File: src/rtl/vga_timing_gen.sv
// VGA raster timing generator: free-running pixel/line counters with registered
// sync, display-enable, position and frame-start outputs (one cycle of latency).
module vga_timing_gen #(
    parameter int H_VISIBLE = 640,
    parameter int H_FP      = 16,
    parameter int H_SYNC    = 96,
    parameter int H_BP      = 48,
    parameter int V_VISIBLE = 480,
    parameter int V_FP      = 10,
    parameter int V_SYNC    = 2,
    parameter int V_BP      = 33
) (
    input  logic       vga_clk,
    input  logic       reset,
    output logic       hs,
    output logic       vs,
    output logic       blank,
    output logic [9:0] DrawX,
    output logic [9:0] DrawY,
    output logic       frame_start
);

    localparam int H_TOTAL = H_VISIBLE + H_FP + H_SYNC + H_BP;
    localparam int V_TOTAL = V_VISIBLE + V_FP + V_SYNC + V_BP;
    localparam int HW      = $clog2(H_TOTAL);
    localparam int VW      = $clog2(V_TOTAL);

    localparam logic [HW-1:0] H_LAST = HW'(H_TOTAL - 1);
    localparam logic [VW-1:0] V_LAST = VW'(V_TOTAL - 1);

    logic [HW-1:0] hc, hc_next;
    logic [VW-1:0] vc, vc_next;
    logic          h_wrap;
    logic          hs_d, vs_d, blank_d, frame_start_d;

    always_comb begin
        h_wrap  = (hc == H_LAST);
        hc_next = h_wrap ? '0 : hc + HW'(1);
        vc_next = vc;
        if (h_wrap) begin
            vc_next = (vc == V_LAST) ? '0 : vc + VW'(1);
        end
    end

    // Decode from the current counters; the registers below align every output
    // to the same (hc,vc), so nothing downstream sees a mixed-position cycle.
    always_comb begin
        blank_d       = (int'(hc) < H_VISIBLE) && (int'(vc) < V_VISIBLE);
        hs_d          = !((int'(hc) >= H_VISIBLE + H_FP) &&
                          (int'(hc) <  H_VISIBLE + H_FP + H_SYNC));
        vs_d          = !((int'(vc) >= V_VISIBLE + V_FP) &&
                          (int'(vc) <  V_VISIBLE + V_FP + V_SYNC));
        frame_start_d = (hc == '0) && (vc == '0);
    end

    // NOTE: outputs sit in the async reset branch too, so a mid-frame reset
    // forces idle sync levels immediately instead of at the next pixel edge.
    always_ff @(posedge vga_clk or posedge reset) begin
        if (reset) begin
            hc          <= '0;
            vc          <= '0;
            hs          <= 1'b1;
            vs          <= 1'b1;
            blank       <= 1'b0;
            DrawX       <= '0;
            DrawY       <= '0;
            frame_start <= 1'b0;
        end else begin
            hc          <= hc_next;
            vc          <= vc_next;
            hs          <= hs_d;
            vs          <= vs_d;
            blank       <= blank_d;
            DrawX       <= 10'(hc);
            DrawY       <= 10'(vc);
            frame_start <= frame_start_d;
        end
    end

endmodule

File: config.mk
export PLATFORM = ihp-sg13g2
export DESIGN_NAME = vga_timing_gen
export DESIGN_NICKNAME = d
export VERILOG_FILES = /design/src/rtl/vga_timing_gen.sv
export SDC_FILE = /design/constraint.sdc
export NUM_CORES = 1
export LEC_CHECK = 0
export ABC_AREA = 1
export BUFFER_PORTS_ARGS = -buffer_cell sg13g2_buf_2
export CAP_MARGIN = 20
export CORE_AREA = 20 20 97 100
export DETAILED_ROUTE_END_ITERATION = 7
export DIE_AREA = 0 0 117 120
export HOLD_SLACK_MARGIN = 0.03
export PLACE_DENSITY_LB_ADDON = 0.08
export SYNTH_ARGS = -nofsm -noshare
export SYNTH_HDL_FRONTEND = slang
export SYNTH_SLANG_ARGS = --single-unit
File: constraint.sdc
create_clock -name vga_clk -period 1.35 [get_ports vga_clk]
set_clock_uncertainty 0.05 [all_clocks]
set_input_delay 0.0675 -clock vga_clk [delete_from_list [all_inputs] [get_ports vga_clk]]
set_output_delay 0.0675 -clock vga_clk [all_outputs]
set_load 0.02 [all_outputs]
**After elaboration in Yosys (flattened, before gate mapping)**

Index checks and enable logic that the tools add are counted.

- Equality and inequality tests: 2
- Magnitude comparators: 6
- Add/subtract/negate cells: 2
- Reduce and logical (&&, ||, !) cells: 8
- Multiplexer cells: 2

Operator list:

| operator | count |
|---|---|
| $add A10 B1 Y10 const B | 2 |
| $eq A10 B10 Y1 const B | 2 |
| $logic_not A10 Y1 | 2 |
| $lt A10 B10 Y1 const B | 2 |
| $lt A10 B9 Y1 const B | 2 |
| $mux W10 | 2 |
| $ge A10 B10 Y1 const B | 1 |
| $ge A10 B9 Y1 const B | 1 |
| $logic_and A1 B1 Y1 | 4 |
| $logic_not A1 Y1 | 2 |

- Input port bits: 2
- Bits in registers: 44
- Logic and storage cells: 28
- Output and inout bits: 24

**Logic depth before layout (Yosys ltp)**

- Depth in word-level cells: 3
- Mapped depth: 7
- Depth with buffers taken out: 7

**Worst setup path after synthesis**

OpenSTA, ideal clock, no wires.

- Path type: register to register
- Start: reg hc[0]
- End: reg vc[5]
- Arrival: 0.807 ns
- Data required time: 1.175 ns
- Stages on the path, launching flop included: 8
- Period minus slack after synthesis: 0.982 ns
- Setup slack: 0.368 ns
- Buffers on the path: 0
- Path through: dfrbpq_1 > nand2_2 > nor2_2 > nand3_1 > nor2_2 > inv_4 > nor2_2 > xnor2_1

- Cells in the longest elaborated chain, start to end: 1

RTL lines:

| element | line | RTL |
|---|---|---|
| start, declared | 31 | `logic [HW-1:0] hc, hc_next;` |
| start signal, assigned | 69 | `hc <= hc_next;` |
| $eq A10 B10 Y1 | 37 | `h_wrap = (hc == H_LAST);` |
| end signal, assigned | 70 | `vc <= vc_next;` |
| end, declared | 32 | `logic [VW-1:0] vc, vc_next;` |

No other way between the ends.
A chain may end at the register's enable or synchronous reset.

**Worst setup path after layout**

- Start: reg hc[5]
- End: reg hc[9]

- Cells in the longest elaborated chain, start to end: 2
- Elaborated cells between the ends (all ways): 3
- Classes of those cells: add/sub (1); eq/ne (1); mux (1)

RTL lines:

| element | line | RTL |
|---|---|---|
| $add A10 B1 Y10 or $eq A10 B10 Y1 (tied branches) | 38, 37 |  |
| $mux W10 * | 38 | `hc_next = h_wrap ? '0 : hc + HW'(1);` |
| net hc_next[9] | 31 |  |

Mark *: on every way through the listed nets, which the timed path passes. The rest lies on a longest branch.

==> impl_metrics.toml <==
[die]
start_util_pct = 53.69
die_y_um = 120
die_w_um = 117
rows = 20
ios = 26
nWellTaps = 0
design.die.area_um2 = 14040
design.core.area_um2 = 5806

[yosys]
yosys.cell_types.count = 21
netlist_area_um2 = 3117
synthTopCellsByCount = "44 x dfrbpq_1, 23 x nand2_1, 18 x inv_1"
synth_most_common_cell = "dfrbpq_1"
ys_warn_count = 1
synthCells = 157
yosys.area.top_type = "dfrbpq_1"
synth.avg_cell_area_um2 = 19.85
synth.area.top_cells = "dfrbpq_1 69%, nand2_1 5.4%, nor2_1 4.0%"
synth-seq-cells = 44
synth_top_area_share_pct = 69.15
syn_nets = 159
ys.flop_type = "dfrbpq_1"
ys_seq_area_share_pct = 69.15

[placed_design]
gp_congestion = 0.4900
placed_area_um2 = 3431
dp_slack_ps = 205.6
portBuffers = 25
dp_hpwl_mm = 3.565

[timing]
tightestPinTransition_ps = 261.4
hold_viol = 0
finalWorstSetupSlack_ps = 189.5
min_period_over_period_pct = 85.96
rsz0062_at_grt = "false"
slew_headroom_pct = 89.58
fanout_violations = 0
holdWs_ps = 180.2
slew_viol_final = 0
fmax_mhz = 861.7
tns_ps = 0
setup_viol = 0
min_period_ps = 1160

[clock_tree]
cts_root_buf = "buf_4"
cts_resized = 0
path_clk_slew_ps = 50
cts_max_path_buffers = 2
cts_tree = "done"
cts_max_level = 3
clk_latency_ps = 230
numCtsBuffers = 9
cts.hold.buffers_added = 0
cts_setup_buffers = 0
cts.sinks = 44

[detailed_routing]
drt_pre_antenna_iters = 4
drt.antenna.violating_nets = 0
remaining_drc_errors = 0
vias = 1189
drt_wl_total_mm = 4.661
wl_per_cell_um = 22.52
dr.first_iter.drc_count = 57
routed_via_density = 5.744

[setup_path]
worstPathMaxFanout = 5
worstPathRequired_ps = 1420
reg2reg_slack_ps = 190
crit_arrival_ps = 1230
crit_type = "reg -> reg"
cp-startpoint = "hc[5]$_DFF_PP0_"
r2r_cells = 7
start_kind = "flop"
endpoint_kind = "flop"
r2r-end = "hc[9]$_DFF_PP0_"
r2r-start = "hc[5]$_DFF_PP0_"

[grt]
grt_pass1_vias = 1207
grt_max_degree = 9
grt_overflow = 0
gr-usage-all-layers_pct = 4.920
antenna_found_initial = 0
grt_pass1_wl_mm = 7.452

[min_path]
min_path_type = "in -> async"

[status]
outcome = "finished, final reports clean"

[flow_run]
cap_violations = 0

[final_layout]
synthToLayoutAreaGrowth_pct = 14.96
finalInstanceArea_um2 = 3583
antenna_cells = 0
fin_nets = 207
drive_gt1_share_pct = 19.81

[power_and_ir_drop]
p_leak_nw = 154.7
vdd_drop_max_uv = 4226
powerDensity_nw_per_um2 = 636.9
## critical path, stage by stage, from the launching register on
cell,delay (ps)
dfrbpq_1,220
inv_1,90
nor3_1,250
nand3_1,190
nor2b_1,110
nand2_1,70
nand2_1,40
nor2b_1,30
## placed cells by master, fill, tap and decap left out, types with 2 or more instances in the layout
cell      synthesis  layout
nor2b_1           5       5
nand2_1          23      23
nor2_1           17      17
nand4_1           5       5
a21oi_1           8       8
nor3_1            5       5
xnor2_1           6       6
inv_1            18      22
nor4_1            2       2
buf_1             0      12
nand3_1           7       7
buf_4             0       9
nand2b_1          3       3
buf_2             0      25
nor2_2            3       3
dfrbpq_1         44      44
o21ai_1           4       4
## metal layers
metal	part of all wire [%]	wire length, um	vias up	global-route usage (%)
Metal4	1.6	76	0	0
Metal5	0	0	-	0
Metal1	-	-	645	-
Metal2	54	2531	525	12.85
Metal3	44	2053	19	7.588
## where the power goes
part | total (mW) | internal, mW | switching, mW
sequential | 1.73 | 1.73 | 0
combinational | 0.0235 | 0.00596 | 0.0175
clock | 0.525 | 0.253 | 0.271
total | 2.28 | 1.99 | 0.289
## layout make-up
type / count / area (um^2)
Clock inverter: 4 / 21.77
Fill cell: 303 / 2223
Sequential cell: 44 / 2156
Timing Repair Buffer: 37 / 313.9
Clock buffer: 9 / 130.6
Multi-Input combinational cell: 93 / 845.5
Inverter: 20 / 116.1
## registers in the layout (all words and copies together), names as in the netlist
name         cells
DrawX           10
DrawY           10
vs               1
frame_start      1
blank            1
vc              10
hc              10
hs               1
## through the flow
stage / util [%] / power [mW] / cells
floorplan: - / 1.768 / 157
global placement: 59.09 / 1.779 / 194
detailed placement: 59.09 / 1.779 / 194
CTS: 61.72 / 2.299 / 207
global route: 61.72 / 2.339 / 207
finish: 61.72 / 2.282 / 207
## cell families (layout without fill, tap and decap cells)
logic type / Yosys count / in the layout / synth area share [%]
AO/OA/AOI/OAI: 12 / 12 / 3.492
AND/OR/NAND/NOR: 74 / 74 / 20.37
XOR/XNOR: 7 / 7 / 3.260
flip-flops: 44 / 44 / 69.15
buffers and inverters: 20 / 70 / 3.725
## how the worst max path moves through the flow
stage                                     to  slack [ps]  cells after the start
after global placement     vc[5]$_DFFE_PP0P_         250                      7
final                        hc[9]$_DFF_PP0_         190                      7
after floorplan           DrawX[0]$_DFF_PP0_         260                      1
after detailed placement   vc[4]$_DFFE_PP0P_         210                      6
after CTS                  vc[4]$_DFFE_PP0P_         180                      6
after global routing       vc[5]$_DFFE_PP0P_          60                      7
Note: power is estimated with default switching activity, not from simulation.
